<file path="config.mk">
export PLATFORM = ihp-sg13g2
export DESIGN_NAME = pc_fetch_unit
export DESIGN_NICKNAME = d
export VERILOG_FILES = /design/src/rtl/pc_fetch_pkg.sv /design/src/rtl/pc_fetch_unit_redirect_mux.sv /design/src/rtl/pc_fetch_unit.sv
export SDC_FILE = /design/constraint.sdc
export NUM_CORES = 1
export LEC_CHECK = 0
export BUFFER_PORTS_ARGS = -buffer_cell sg13g2_buf_2
export CORE_MARGIN = 20
export CORE_UTILIZATION = 58
export DETAILED_ROUTE_END_ITERATION = 8
export PLACE_DENSITY = 0.95
export SYNTH_ARGS = -nofsm -noshare
export SYNTH_HDL_FRONTEND = slang
export SYNTH_SLANG_ARGS = --single-unit
export TNS_END_PERCENT = 50
</file>
<file path="constraint.sdc">
create_clock -name clk -period 3.2 [get_ports clk]
set_input_delay 0.16 -clock clk [delete_from_list [all_inputs] [get_ports clk]]
set_output_delay 0.16 -clock clk [all_outputs]
set_load 0.005 [all_outputs]
</file>
<file path="src/rtl/pc_fetch_pkg.sv">
// rtl/pc_fetch_pkg.sv - shared types and constants for the PC fetch sequencer
package pc_fetch_pkg;

  // Next-PC source selected by the controller
  typedef enum logic [1:0] {
    PC_SEQ    = 2'b00,
    PC_TARGET = 2'b01,
    PC_JALR   = 2'b10
  } pc_src_e;

  // Fetch sequencer states
  typedef enum logic [1:0] {
    IDLE,
    REQ,
    DROP
  } fetch_state_e;

  localparam int INSTR_BYTES = 4;

  // Only branch/jal and jalr sources move the PC off the sequential path; 2'b11 falls back to sequential
  function automatic logic is_redirect_src(input logic [1:0] src);
    return (pc_src_e'(src) == PC_TARGET) || (pc_src_e'(src) == PC_JALR);
  endfunction

endpackage

</file>
<file path="src/rtl/pc_fetch_unit_redirect_mux.sv">
// rtl/pc_fetch_unit_redirect_mux.sv - combinational redirect decode and target alignment
module pc_redirect_mux
  import pc_fetch_pkg::*;
#(
  parameter int XLEN = 32
) (
  input  logic            ex_valid,
  input  logic [1:0]      pc_src,
  input  logic [XLEN-1:0] branch_target,
  input  logic [XLEN-1:0] jalr_target,
  output logic            redirect,
  output logic [XLEN-1:0] target,
  output logic            misalign_bit
);

  // Keep only whole-instruction address bits; bit1 is reported separately as a misalignment
  localparam logic [XLEN-1:0] WORD_MASK = ~XLEN'(INSTR_BYTES - 1);
  localparam logic [XLEN-1:0] JALR_MASK = ~XLEN'(1);

  logic [XLEN-1:0] raw_target;

  // Pick the raw target, then derive the aligned PC and the misalignment bit
  always_comb begin
    raw_target   = branch_target;
    redirect     = ex_valid & is_redirect_src(pc_src);
    if (pc_src_e'(pc_src) == PC_JALR) begin
      raw_target = jalr_target & JALR_MASK;
    end
    target       = raw_target & WORD_MASK;
    misalign_bit = raw_target[1];
  end

endmodule

</file>
<file path="src/rtl/pc_fetch_unit.sv">
// rtl/pc_fetch_unit.sv - PC register, imem fetch sequencer and IF/ID output stage
module pc_fetch_unit
  import pc_fetch_pkg::*;
#(
  parameter int              XLEN     = 32,
  parameter logic [XLEN-1:0] RESET_PC = '0
) (
  input  logic            clk,
  input  logic            rst_n,
  input  logic            ex_valid,
  input  logic [1:0]      pc_src,
  input  logic [XLEN-1:0] branch_target,
  input  logic [XLEN-1:0] jalr_target,
  output logic            imem_req,
  output logic [XLEN-1:0] imem_addr,
  input  logic            imem_ack,
  output logic            if_valid,
  input  logic            if_ready,
  output logic [XLEN-1:0] if_pc,
  output logic [XLEN-1:0] if_pc_plus4,
  output logic            flush,
  output logic            misaligned
);

  localparam logic [XLEN-1:0] STEP = XLEN'(INSTR_BYTES);

  fetch_state_e    state;
  logic [XLEN-1:0] pc;
  logic [XLEN-1:0] pc_next_seq;
  logic            redirect;
  logic [XLEN-1:0] target;
  logic            misalign_bit;
  logic            accept;

  pc_redirect_mux #(
    .XLEN(XLEN)
  ) u_redirect_mux (
    .ex_valid     (ex_valid),
    .pc_src       (pc_src),
    .branch_target(branch_target),
    .jalr_target  (jalr_target),
    .redirect     (redirect),
    .target       (target),
    .misalign_bit (misalign_bit)
  );

  // Requests stall while the IF/ID slot is full and not being drained
  assign imem_req    = (state == REQ) & (~if_valid | if_ready);
  assign imem_addr   = pc;
  assign pc_next_seq = pc + STEP;
  assign accept      = imem_req & imem_ack & ~redirect;

  // Fetch FSM, PC register, IF/ID payload and sticky misalignment flag
  always_ff @(posedge clk or negedge rst_n) begin
    if (!rst_n) begin
      state       <= IDLE;
      pc          <= RESET_PC;
      if_valid    <= 1'b0;
      if_pc       <= '0;
      if_pc_plus4 <= '0;
      flush       <= 1'b0;
      misaligned  <= 1'b0;
    end else begin
      flush <= redirect;
      if (redirect) begin
        misaligned <= misaligned | misalign_bit;
      end

      case (state)
        IDLE: begin
          if (redirect) pc <= target;
          state <= REQ;
        end
        REQ: begin
          if (redirect) begin
            pc <= target;
            // A request still in flight returns wrong-path data that must be swallowed
            if (imem_req && !imem_ack) state <= DROP;
          end else if (accept) begin
            pc <= pc_next_seq;
          end
        end
        DROP: begin
          if (redirect) pc <= target;
          // The stale response closes the old request, so fetching can restart
          if (imem_ack) state <= REQ;
        end
        default: state <= IDLE;
      endcase

      if (redirect) begin
        if_valid <= 1'b0;
      end else if (accept) begin
        if_valid    <= 1'b1;
        if_pc       <= pc;
        if_pc_plus4 <= pc_next_seq;
      end else if (if_valid && if_ready) begin
        if_valid <= 1'b0;
      end
    end
  end

endmodule
</file>
==> impl_results.md, run 1 <==
* Fin util at 0.7061
* Top-Level Pins at 171
* Residual DRC at 0
* Width of the chip at approximately 170 um
* DR iter-0 viols at 552
* Final hold vios at 0
* GRT Resource Usage Total at 0.1126
* Routing usage on Metal2 at 0.2981
* Fill cells at 710
* Row cnt at 33
* Mux share of post-synthesis cell area at 0.05651
* CTS root buffer: buf_4
* Metal3 usage at 0.1630
* WL/cell at 31.43 um
* Worst Max-Slew Pin Slew at 529.5 ps
* Area Overhead vs Synth at 17.23%
* Crit path capture type: register
* Total grt overflow at 0
* Cells after synthesis at 581
* Total power at 4.587 mW
* Final WL at 24050 um
* Simple-gate share of the synthesized area at 0.2172
* Failing checks: fanout limit
* Clock Latency Late Sink at 340 ps
* Share of cells above drive strength 1 at 0.2497
* Slew Viols, Final at 0
* Final min period at 1780 ps
* Inserted Clock Buffers at 17
* Busiest layer in global routing: Metal2
* Die height at 169.1 um
* Flops & latches, synth at 95
* CTS tree: done
* Grt Metal4 use at 0.006723
* Clock tree buffer depth at 2
* Num tapcells at 0
* Critical Path AT at 2000 ps
* XOR/XNOR share of the synthesized area at 0.04506
* Crit path kind: register to register
* DP Worst Slack at about 1400 ps
* Clock sinks at 95
* Max FO, Critical Path at 8
* Setup Skew at 5.262 ps
* Worst hold-check path type: input port to register
* Max Cap Viol at 0
* Peak supply drop at about 5500 uV
* H-tree Lvls at 4
* Initial antenna violation count at 0
* Distinct cells, synth at 34
* Max-Slew Margin vs Limit at 0.7888
* PwrDens at 404.8 nW/um2
* Pleak at 377.4 nW
* Cell area after synthesis at 9665 um2
* Max frequency at 0.5618 GHz
* Largest family of logic cells by synthesized area: simple AND/OR/NAND/NOR gates
* Critical path startpoint category: register
* RSZ-0062 raised after global routing: no
* Period utilization at 0.5563
* Final worst setup slack at 1420 ps
* Effective utilization at floorplan at 0.6023
* Mean Syn Cell Area at 16.64 um2
* Vias in the first global route at 4953
* Status: complete, but fails checks
* Max-fanout violation count at 1
* Compound-Gate Fraction of Synth Area at 0.1169
* Final setup TNS at 0 ps
* WP data required at around 3400 ps
* Nets at 837
* Ys Warns at 1
* CTS clk-pin slew, worst paths at roughly 40 ps
* Die Area at 28590 um2
* Detailed Place HPWL at around 19000 um
* Avg Vias per Cell at between 6 and 7
* Final ANT Viol Nets at 0
* # port buffers at 162
* Pin count of the biggest net entering global routing at 17
* DRT Pass-1 Iters at 4
* Core Box Area at 16050 um2
* Number of cells upsized or downsized after cts at 0
* Placer's final routability congestion estimate at roughly 0.6
* First-pass GRT wire length at about 36000 um
* Routed vias at about 5100
* N_diodes at 0
* Register area at 4654 um2
* Multi-input gate area at 4211 um2
* # setup viols final at 0
* Sequential area share after synthesis at 0.4815
-- cell families after synthesis --
| group | count (synthesis) |
|---|---|
| AO/OA/AOI/OAI | 115 |
| other | 1 |
| buffers and inverters | 81 |
| AND/OR/NAND/NOR | 229 |
| XOR/XNOR | 30 |
| flip-flops | 95 |
| multiplexers | 30 |
-- repair_timing --
action                                  CTS  global route
setup buffers                             0             0
hold buffers                              1             0
endpoints found under the setup margin    0             0
endpoints found under the hold margin     1             0
-- synth_stat cells --
cell       n  share of area
a21o_1    10          0.013
a21oi_1   23          0.022
a221oi_1   6         0.0090
a22oi_1   10          0.011
and2_1     4         0.0038
and3_1     7         0.0092
and4_1     7          0.011
and4_2     2         0.0034
buf_1     22          0.017
buf_16     1         0.0047
buf_2     25          0.023
buf_4      8          0.012
buf_8      6          0.015
dfrbpq_1  95           0.48
inv_1     19          0.011
mux2_1    29          0.054
mux2_2     1         0.0021
nand2_1   88          0.066
nand2b_1  10         0.0094
nand3_1   24          0.023
nand4_1   17          0.019
nor2_1    33          0.025
nor2b_1    2         0.0019
nor3_1    11          0.010
nor3_2     3         0.0051
nor4_1     5         0.0056
nor4_2     6          0.014
o21ai_1   66          0.062
or2_1      5         0.0047
or3_1      1         0.0013
or4_1      4         0.0060
tielo      1        0.00075
xnor2_1   24          0.036
xor2_1     6         0.0090
-- per-layer routing --
metal | part of all wire | routed length (um)
Metal4 | 0.077 | 1852
Metal3 | 0.41 | 9966
Metal5 | 0.0023 | 56
Metal2 | 0.51 | 12170
-- final cells by class --
cell class                 count  area share
timing repair buffer         223      0.1696
clock buffer                  17     0.03459
inverter                      19    0.009127
multi-input combinational    404      0.3717
sequential                    95      0.4107
tie                            6    0.003843
clock inverter                 1   0.0004804
-- layout by cell type, fill, tap and decap left out, types with 3 or more instances in the layout --
| cell | n |
|---|---|
| nor4_1 | 5 |
| buf_8 | 16 |
| dfrbpq_1 | 95 |
| and2_1 | 4 |
| and3_1 | 7 |
| or4_1 | 4 |
| nor2_1 | 33 |
| buf_2 | 162 |
| nand2b_1 | 10 |
| a22oi_1 | 10 |
| xnor2_1 | 24 |
| nor3_2 | 3 |
| a21o_1 | 10 |
| nand3_1 | 24 |
| buf_1 | 60 |
| or2_1 | 5 |
| nor4_2 | 6 |
| a221oi_1 | 6 |
| nand4_1 | 17 |
| and4_1 | 7 |
| tielo | 6 |
| nor3_1 | 11 |
| a21oi_1 | 23 |
| o21ai_1 | 66 |
| xor2_1 | 6 |
| nand2_1 | 88 |
| mux2_1 | 29 |
| inv_1 | 20 |
-- through the flow --
stage | cell area [um2] | std cells | hold WS (ps)
final | 11330 | 765 | 52.96
after global routing | 11330 | 765 | 27.81
after CTS | 11330 | 765 | 41.65
after detailed placement | 10920 | 746 | 276.0
after global placement | 10920 | 746 | 272.3
after floorplan | 9702 | 586 | 215.9
-- critical path, stage by stage, from the launching register on --
cell and delay [ps]:
dfrbpq_1 290, and3_1 280, nand4_1 500, nor4_2 320
xnor2_1 190, o21ai_1 80
-- registers in the layout, summed over array words and instances, names as in the netlist --
name	count
state	2
if_valid	1
if_pc	30
flush	1
if_pc_plus4	30
misaligned	1
imem_addr	30
-- final timing paths --
| kind | to | slack (ps) | from | depth (start not counted) |
|---|---|---|---|---|
| max | if_pc_plus4[27]$_DFFE_PN0P_ | 1420 | imem_addr[3]$_DFFE_PN0P_ | 5 |
| min | if_valid$_DFFE_PN0P_ | 50 | if_ready | 3 |
| max reg2reg | if_pc_plus4[27]$_DFFE_PN0P_ | 1420 | imem_addr[3]$_DFFE_PN0P_ | 5 |
| min reg2reg | if_pc[14]$_DFFE_PN0P_ | 280 | if_pc[14]$_DFFE_PN0P_ | 2 |
| max in group asynchronous | if_pc[12]$_DFFE_PN0P_ | 2190 | rst_n | 5 |
| min in group asynchronous | if_pc_plus4[23]$_DFFE_PN0P_ | 70 | rst_n | 1 |
-- power breakdown --
group	internal, mW	switching (mW)
logic	0.610	0.706
clock network	0.378	0.291
registers	2.30	0.297
Note: power is estimated with default switching activity, not from simulation.
==> run 2: changes to the inputs <==
--- a/config.mk
+++ b/config.mk
@@ -5,11 +5,12 @@
 export SDC_FILE = /design/constraint.sdc
 export NUM_CORES = 1
 export LEC_CHECK = 0
+export ABC_AREA = 1
 export BUFFER_PORTS_ARGS = -buffer_cell sg13g2_buf_2
 export CORE_MARGIN = 20
-export CORE_UTILIZATION = 58
+export CORE_UTILIZATION = 47
 export DETAILED_ROUTE_END_ITERATION = 8
-export PLACE_DENSITY = 0.95
+export PLACE_DENSITY = 0.86
 export SYNTH_ARGS = -nofsm -noshare
 export SYNTH_HDL_FRONTEND = slang
 export SYNTH_SLANG_ARGS = --single-unit
==> constraint.sdc (replaced) <==
create_clock -name clk -period 1.6 [get_ports clk]
set_input_delay 0.08 -clock clk [delete_from_list [all_inputs] [get_ports clk]]
set_output_delay 0.08 -clock clk [all_outputs]
set_load 0.005 [all_outputs]
==> run 2 against run 1 <==
Against the previous run:
- the run ends with fanout limit, setup timing unresolved
- non-clock buffer count up 73
- via count down 8.4%
- cell area up 0.59%
- largest power group unchanged
- highest routed layer is now Metal4
==> impl_results.md, run 2 <==
* Status: complete, but fails checks
* Failing checks: fanout limit, setup timing
* Area Overhead vs Synth at 33.29%
* Total grt overflow at 0 (unchanged)
* Post-synth top area cell: dfrbpq_1
* Critical R2R Capture: imem_addr[22]$_DFFE_PN0P_
* DRT Metal2 WL at 11850 um (-2.6%)
* Routed vias at 4699 (-8.4%)
* Top FF cell, synth: dfrbpq_1
* Die Area at 30580 um2 (+7.0%)
* DRT Pass-1 Iters at 4 (unchanged)
* Total power at 10.09 mW (+120%)
* Setup Skew at 5.824 ps (+0.5616 ps)
* Period utilization at 1.296 (+0.7393)
* DR iter-0 viols at 227 (-59%)
* Levels on crit path at 18 (+13)
* PwrDens at 884.9 nW/um2 (+120%)
* Distinct cells, synth at 25 (-26%)
* Share of cells above drive strength 1 at 0.2701 (+0.02040)
* Clock tree buffer depth at 2 (unchanged)
* Clock Latency Late Sink at 340 ps (about the same)
* Nets at 881 (+5.3%)
* Worst Max-Slew Pin Slew at 246.8 ps (-282.7 ps)
* Crit-path most repeated cell: buf_1
* N_diodes at 0 (unchanged)
* Vias in the first global route at 4787 (-3.4%)
* Residual DRC at 0 (unchanged)
* Top cells by count, synth: dfrbpq_1 (95), o21ai_1 (71), a21oi_1 (70)
* Final hold vios at 0 (unchanged)
* Initial antenna violation count at 0 (unchanged)
* Peak supply drop at 8662 uV (+57%)
* Pin count of the biggest net entering global routing at 17 (unchanged)
* Post-route insts no fill at 822 (+7.5%)
* WL/cell at 26.88 um (-14%)
* Ys Warns at 1 (unchanged)
* # setup viols final at 24 (+24)
* Avg Vias per Cell at 5.717 (-15%)
* Slew Viols, Final at 0 (unchanged)
* Max Cap Viol at 0 (unchanged)
* Final setup TNS at -7846 ps (-7846 ps)
* Worst path top cell family by delay: simple AND/OR/NAND/NOR gates
* Clock sinks at 95 (unchanged)
* Final ANT Viol Nets at 0 (unchanged)
* Pleak at 447.3 nW (+19%)
* Most frequent cells in the layout: buf_2 (178), buf_1 (123), dfrbpq_1 (93)
* Final min period at 2073 ps (+292.9 ps)
* Sequential area share after synthesis at 0.5443 (+0.06272)
* Most common cell after layout, fill and taps aside: buf_2
* Num tapcells at 0 (unchanged)
* Final WL at 22100 um (-8.1%)
* Critical Path AT at 2280 ps (+280 ps)
* Critical Path Start: imem_addr[2]$_DFFE_PN0P_
* CP endpoint: imem_addr[22]$_DFFE_PN0P_
* # port buffers at 162 (unchanged)
* Worst r2r src: imem_addr[2]$_DFFE_PN0P_
* CTS clk-pin slew, worst paths at 40 ps (about the same)
* H-tree Lvls at 4 (unchanged)
* Top-count cell post-synth: dfrbpq_1
* Effective utilization at floorplan at 0.4951 (-0.1073)
* FF-to-FF path depth at 18 (+13)
* Cells after synthesis at 527 (-9.3%)
* DR WL Metal3 at 9324 um (-6.4%)
* Crit path kind: register to register
* Mean Syn Cell Area at 16.23 um2 (-2.5%)
* Final Instance Area at 11400 um2 (+0.59%)
* Row cnt at 34 (+3.0%)
* Metal4 wire length at 921 um (-50%)
* WHS Path Cells at 3 (unchanged)
* Hold path start: jalr_target[1]
* CP max-delay cell: dfrbpq_2
* Max-Slew Margin vs Limit at 0.9016 (+0.1128)
* DP Worst Slack at -462.8 ps (-1851 ps)
* Synth top area share at 0.5443 (+0.06272)
* RSZ-0062 raised after global routing: yes
* Cell area after synthesis at 8551 um2 (-12%)
* Fill cells at 850 (+20%)
* Top-Level Pins at 171 (unchanged)
* CP Cell Sequence: nand2_2, nor3_2, nand4_1, nor3_2, nand4_1, nor3_2, nand4_1, buf_2, buf_1, buf_1, buf_1, buf_1, buf_1, buf_1, buf_2, xnor2_1, o21ai_1, o21ai_1
* Placed Instances at 762 (+2.1%)
* Placer's final routability congestion estimate at 0.6050 (+2.8%)
* Ranking of synthesized cells by area: dfrbpq_1 (54%), o21ai_1 (7.5%), a21oi_1 (7.4%)
* CTS tree: done
* Area after DPL at 10590 um2 (-3.0%)
* Max FO, Critical Path at 2 (-6)
* CTS root buffer: buf_4
* Worst hold-check path type: input port to register
* Reg2reg setup slack at -470 ps (-1890 ps)
* Flops & latches, synth at 95 (unchanged)
* GRT Resource Usage Total at 0.09603 (-0.01660)
* Fin Hold WS at 52.92 ps (-0.04050 ps)
* Core Box Area at 17270 um2 (+7.6%)
* Detailed Place HPWL at 17550 um (-9.6%)
* Crit path capture type: register
* Width of the chip at 174.9 um (+3.4%)
* Die height at 174.9 um (+3.4%)
* Max frequency at 0.4824 GHz (-14%)
* WP data required at 1810 ps (-1610 ps)
* First-pass GRT wire length at 33340 um (-8.0%)
* Max-fanout violation count at 1 (unchanged)
* Largest stage delay, worst path at 190 ps (-310 ps)
* Fin util at 0.6599 (-0.04625)
* CP bufs+invs at 8 (+8)
* Inserted Clock Buffers at 17 (unchanged)
* Final worst setup slack at -473.0 ps (-1893 ps)
* Critical path startpoint category: register
run 2: worst min path at each step:
stage,to,slack (ps)
global route,misaligned$_DFFE_PN0P_,20
detailed placement,if_pc[2]$_DFFE_PN0P_,280
global placement,misaligned$_DFFE_PN0P_,270
floorplan,flush$_DFF_PN0_,180
finish,misaligned$_DFFE_PN0P_,50
CTS,misaligned$_DFFE_PN0P_,30
run 2: timing repair:
item,4_1_cts,5_1_grt
hold buffers,5,0
cloned,0,0
setup endpoints to repair,22,34
resized for setup,7,7
pin swaps,2,3
endpoints found under the hold margin,5,0
setup buffers,13,16
run 2: cell type report:
type | instances | area, um2 | share of cell area
tie cells | 6 | 43.55 | 0.003820
repair buffers | 296 | 2566 | 0.2251
inverters | 46 | 259.5 | 0.02276
clock buffers | 30 | 486.3 | 0.04266
flip-flops and latches | 95 | 4658 | 0.4086
multi-input cells | 348 | 3380 | 0.2966
clock inverters | 1 | 5.443 | 0.0004776
run 2: worst min-delay path: stages:
cell	delay [ps]
buf_2	60
o21ai_1	120
o21ai_1	90
run 2: layer usage:
metal,track usage,vias up,share of wire
Metal1,-,2398,-
Metal2,0.2520,2136,0.54
Metal3,0.1434,165,0.42
Metal4,0.001763,0,0.042
Metal5,0,-,0
run 2: power by group:
group	internal [mW]	switching, mW
Clock	0.847	0.603
Combinational	1.53	1.85
Sequential	4.78	0.466
Total	7.17	2.92
run 2: logic make-up after synthesis:
| logic type | after synthesis | share of synthesized area |
|---|---|---|
| multiplexers | 20 | 0.04244 |
| AND/OR/NAND/NOR | 162 | 0.1587 |
| flip-flops | 95 | 0.5443 |
| buffers and inverters | 83 | 0.06408 |
| other | 1 | 0.0008487 |
| XOR/XNOR | 19 | 0.03225 |
| AO/OA/AOI/OAI | 147 | 0.1574 |
==> run 3: changes to the inputs <==
==> constraint.sdc (replaced) <==
create_clock -name clk -period 1.6 [get_ports clk]
set_input_delay 0.16 -clock clk [delete_from_list [all_inputs] [get_ports clk]]
set_output_delay 0.16 -clock clk [all_outputs]
set_load 0.005 [all_outputs]
==> run 3 against run 2 <==
Against the previous run:
- sequential power is essentially flat
- the run still ends with fanout limit, setup timing unresolved
- highest routed layer is now Metal5
- sequential share of layout area grew 0.47 points
- cell area shrank 1.1%
- critical path type unchanged
==> impl_results.md, run 3 (synthesis results as in run 2) <==
* Status: complete, but fails checks
* Failing checks: fanout limit, setup timing
* Nets at 864 (-1.9%)
* Final min period at 1966 ps (-107.1 ps)
* GRT Resource Usage Total at 0.09488 (-0.001153)
* Reg2reg setup slack at -370 ps (+110 ps)
* Clock sinks at 95 (unchanged)
* Placer's final routability congestion estimate at 0.6078 (+0.46%)
* Inserted Clock Buffers at 17 (unchanged)
* Detailed Place HPWL at 17490 um (-0.32%)
* CTS clk-pin slew, worst paths at 40 ps (about the same)
* Area after DPL at 10580 um2 (-0.10%)
* FF-to-FF path depth at 14 (-4)
* H-tree Lvls at 4 (unchanged)
* # setup viols final at 23 (-4.2%)
* Share of cells above drive strength 1 at 0.2878 (+0.01777)
* Final ANT Viol Nets at 0 (unchanged)
* Crit path kind: register to register
* WP data required at 1820 ps (about the same)
* Most common cell after layout, fill and taps aside: buf_2
* Worst r2r src: imem_addr[2]$_DFFE_PN0P_
* Final hold vios at 0 (unchanged)
* RSZ-0062 raised after global routing: yes
* CTS tree: done
* Final WL at 21460 um (-2.9%)
* CP bufs+invs at 2 (-6)
* DRT Pass-1 Iters at 4 (unchanged)
* N_diodes at 0 (unchanged)
* Critical path startpoint category: register
* Pin count of the biggest net entering global routing at 17 (unchanged)
* Effective utilization at floorplan at 0.4951 (unchanged)
* Avg Vias per Cell at 5.761 (+0.77%)
* WL/cell at 26.62 um (-0.97%)
* Max-Slew Margin vs Limit at 0.9021 (about the same)
* Final Instance Area at 11270 um2 (-1.1%)
* Setup Skew at 4.556 ps (-1.268 ps)
* Die Area at 30580 um2 (unchanged)
* Critical R2R Capture: if_pc_plus4[29]$_DFFE_PN0P_
* CP Cell Sequence: nand2_2, nor3_2, nand4_1, nor3_2, nand4_1, nor3_2, nand4_1, buf_2, nor3_2, nand3_1, nor3_2, xnor2_1, buf_1, a21oi_2
* Routed vias at 4643 (-1.2%)
* Max Cap Viol at 0 (unchanged)
* Slew Viols, Final at 0 (unchanged)
* PwrDens at 893.7 nW/um2 (+0.99%)
* Peak supply drop at 24200 uV (+180%)
* Num tapcells at 0 (unchanged)
* Width of the chip at 174.9 um (unchanged)
* Max-fanout violation count at 1 (unchanged)
* Fin Hold WS at 51.78 ps (-1.140 ps)
* Top-Level Pins at 171 (unchanged)
* # port buffers at 162 (unchanged)
* Period utilization at 1.229 (-0.06695)
* DP Worst Slack at -405.9 ps (+56.99 ps)
* Die height at 174.9 um (unchanged)
* Residual DRC at 0 (unchanged)
* Largest stage delay, worst path at 190 ps (about the same)
* Initial antenna violation count at 0 (unchanged)
* Register area at 4658 um2 (unchanged)
* Crit path capture type: register
* Final worst setup slack at -365.9 ps (+107.1 ps)
* Crit-path most repeated cell: nor3_2
* Max frequency at 0.5087 GHz (+5.4%)
* Clock tree buffer depth at 2 (unchanged)
* Clock Latency Late Sink at 340 ps (about the same)
* Fill cells at 845 (-0.59%)
* Worst path top cell family by delay: simple AND/OR/NAND/NOR gates
* Total grt overflow at 0 (unchanged)
* WHS Endpoint: if_valid$_DFFE_PN0P_
* Multi-input gate area at 3400 um2 (+0.59%)
* Pleak at 457.8 nW (+2.3%)
* Max FO, Critical Path at 4 (+2)
* Hold path start: if_ready
* Total power at 10.07 mW (-0.16%)
* Critical Path AT at 2180 ps (-100 ps)
* Row cnt at 34 (unchanged)
* Worst hold-check path type: input port to register
* Area Overhead vs Synth at 31.76%
* WHS Path Cells at 4 (+1)
* Vias in the first global route at 4804 (+0.36%)
* DR iter-0 viols at 214 (-5.7%)
* CTS root buffer: buf_4
* Most frequent cells in the layout: buf_2 (181), buf_1 (107), dfrbpq_1 (93)
* CP max-delay cell: dfrbpq_2
* Core Box Area at 17270 um2 (unchanged)
* Worst Max-Slew Pin Slew at 245.6 ps (-1.188 ps)
* First-pass GRT wire length at 33090 um (-0.73%)
==> run 3: cell types whose count changed in the layout (fill, tap and decap cells not counted), sizes merged <==
cell         previous run  this run
buf                   321       310
dlygate4sd3             5         0
==> run 3: tightest hold or removal path, stage by stage <==
cell	delay (ps)
buf_2	50
inv_1	30
nand2_1	40
a21oi_1	70
==> run 3: where the power goes <==
group          internal (mW)  switching, mW
logic                   1.52           1.83
registers               4.78          0.457
clock network          0.855          0.619
==> run 3: what timing repair did <==
item	CTS	global route
setup buffers	16	18
gates resized for setup	9	19
hold buffers	0	0
pin swaps	1	9
endpoints found under the setup margin	21	53
==> run 3: final cells by class <==
cell class / count / share of cell area
multi-input combinational: 348 / 0.3018
tie: 6 / 0.003865
clock buffer: 31 / 0.04380
sequential: 95 / 0.4134
inverter: 46 / 0.02303
timing repair buffer: 279 / 0.2137
clock inverter: 1 / 0.0004831
==> run 3: worst max-delay path by stage <==
| stage | slack (ps) | end | from | cells after the start |
|---|---|---|---|---|
| after floorplan | -550 | imem_addr[29]$_DFFE_PN0P_ | imem_addr[2]$_DFFE_PN0P_ | 14 |
| after global placement | -320 | imem_addr[29]$_DFFE_PN0P_ | imem_addr[5]$_DFFE_PN0P_ | 15 |
| after detailed placement | -410 | imem_addr[29]$_DFFE_PN0P_ | imem_addr[5]$_DFFE_PN0P_ | 15 |
| after CTS | -340 | imem_addr[29]$_DFFE_PN0P_ | imem_addr[2]$_DFFE_PN0P_ | 15 |
| after global routing | -580 | imem_addr[29]$_DFFE_PN0P_ | imem_addr[2]$_DFFE_PN0P_ | 15 |
| final | -370 | if_pc_plus4[29]$_DFFE_PN0P_ | imem_addr[2]$_DFFE_PN0P_ | 14 |
==> run 3: routing by layer <==
metal / up-vias / wire [um] / global-route usage
Metal5: - / 9 / 0
Metal4: 4 / 712 / 0.002204
Metal3: 145 / 9171 / 0.1422
Metal2: 2120 / 11570 / 0.2478
Metal1: 2374 / - / -
==> run 3: per-stage QoR <==
step | setup TNS (ps) | utilization | cells
6_report | -4916 | 0.6523 | 806
5_1_grt | -9587 | 0.6523 | 806
4_1_cts | -5952 | 0.6499 | 809
3_5_place_dp | -4720 | 0.6127 | 761
3_3_place_gp | -3304 | 0.6127 | 761
2_1_floorplan | -7622 | - | 532
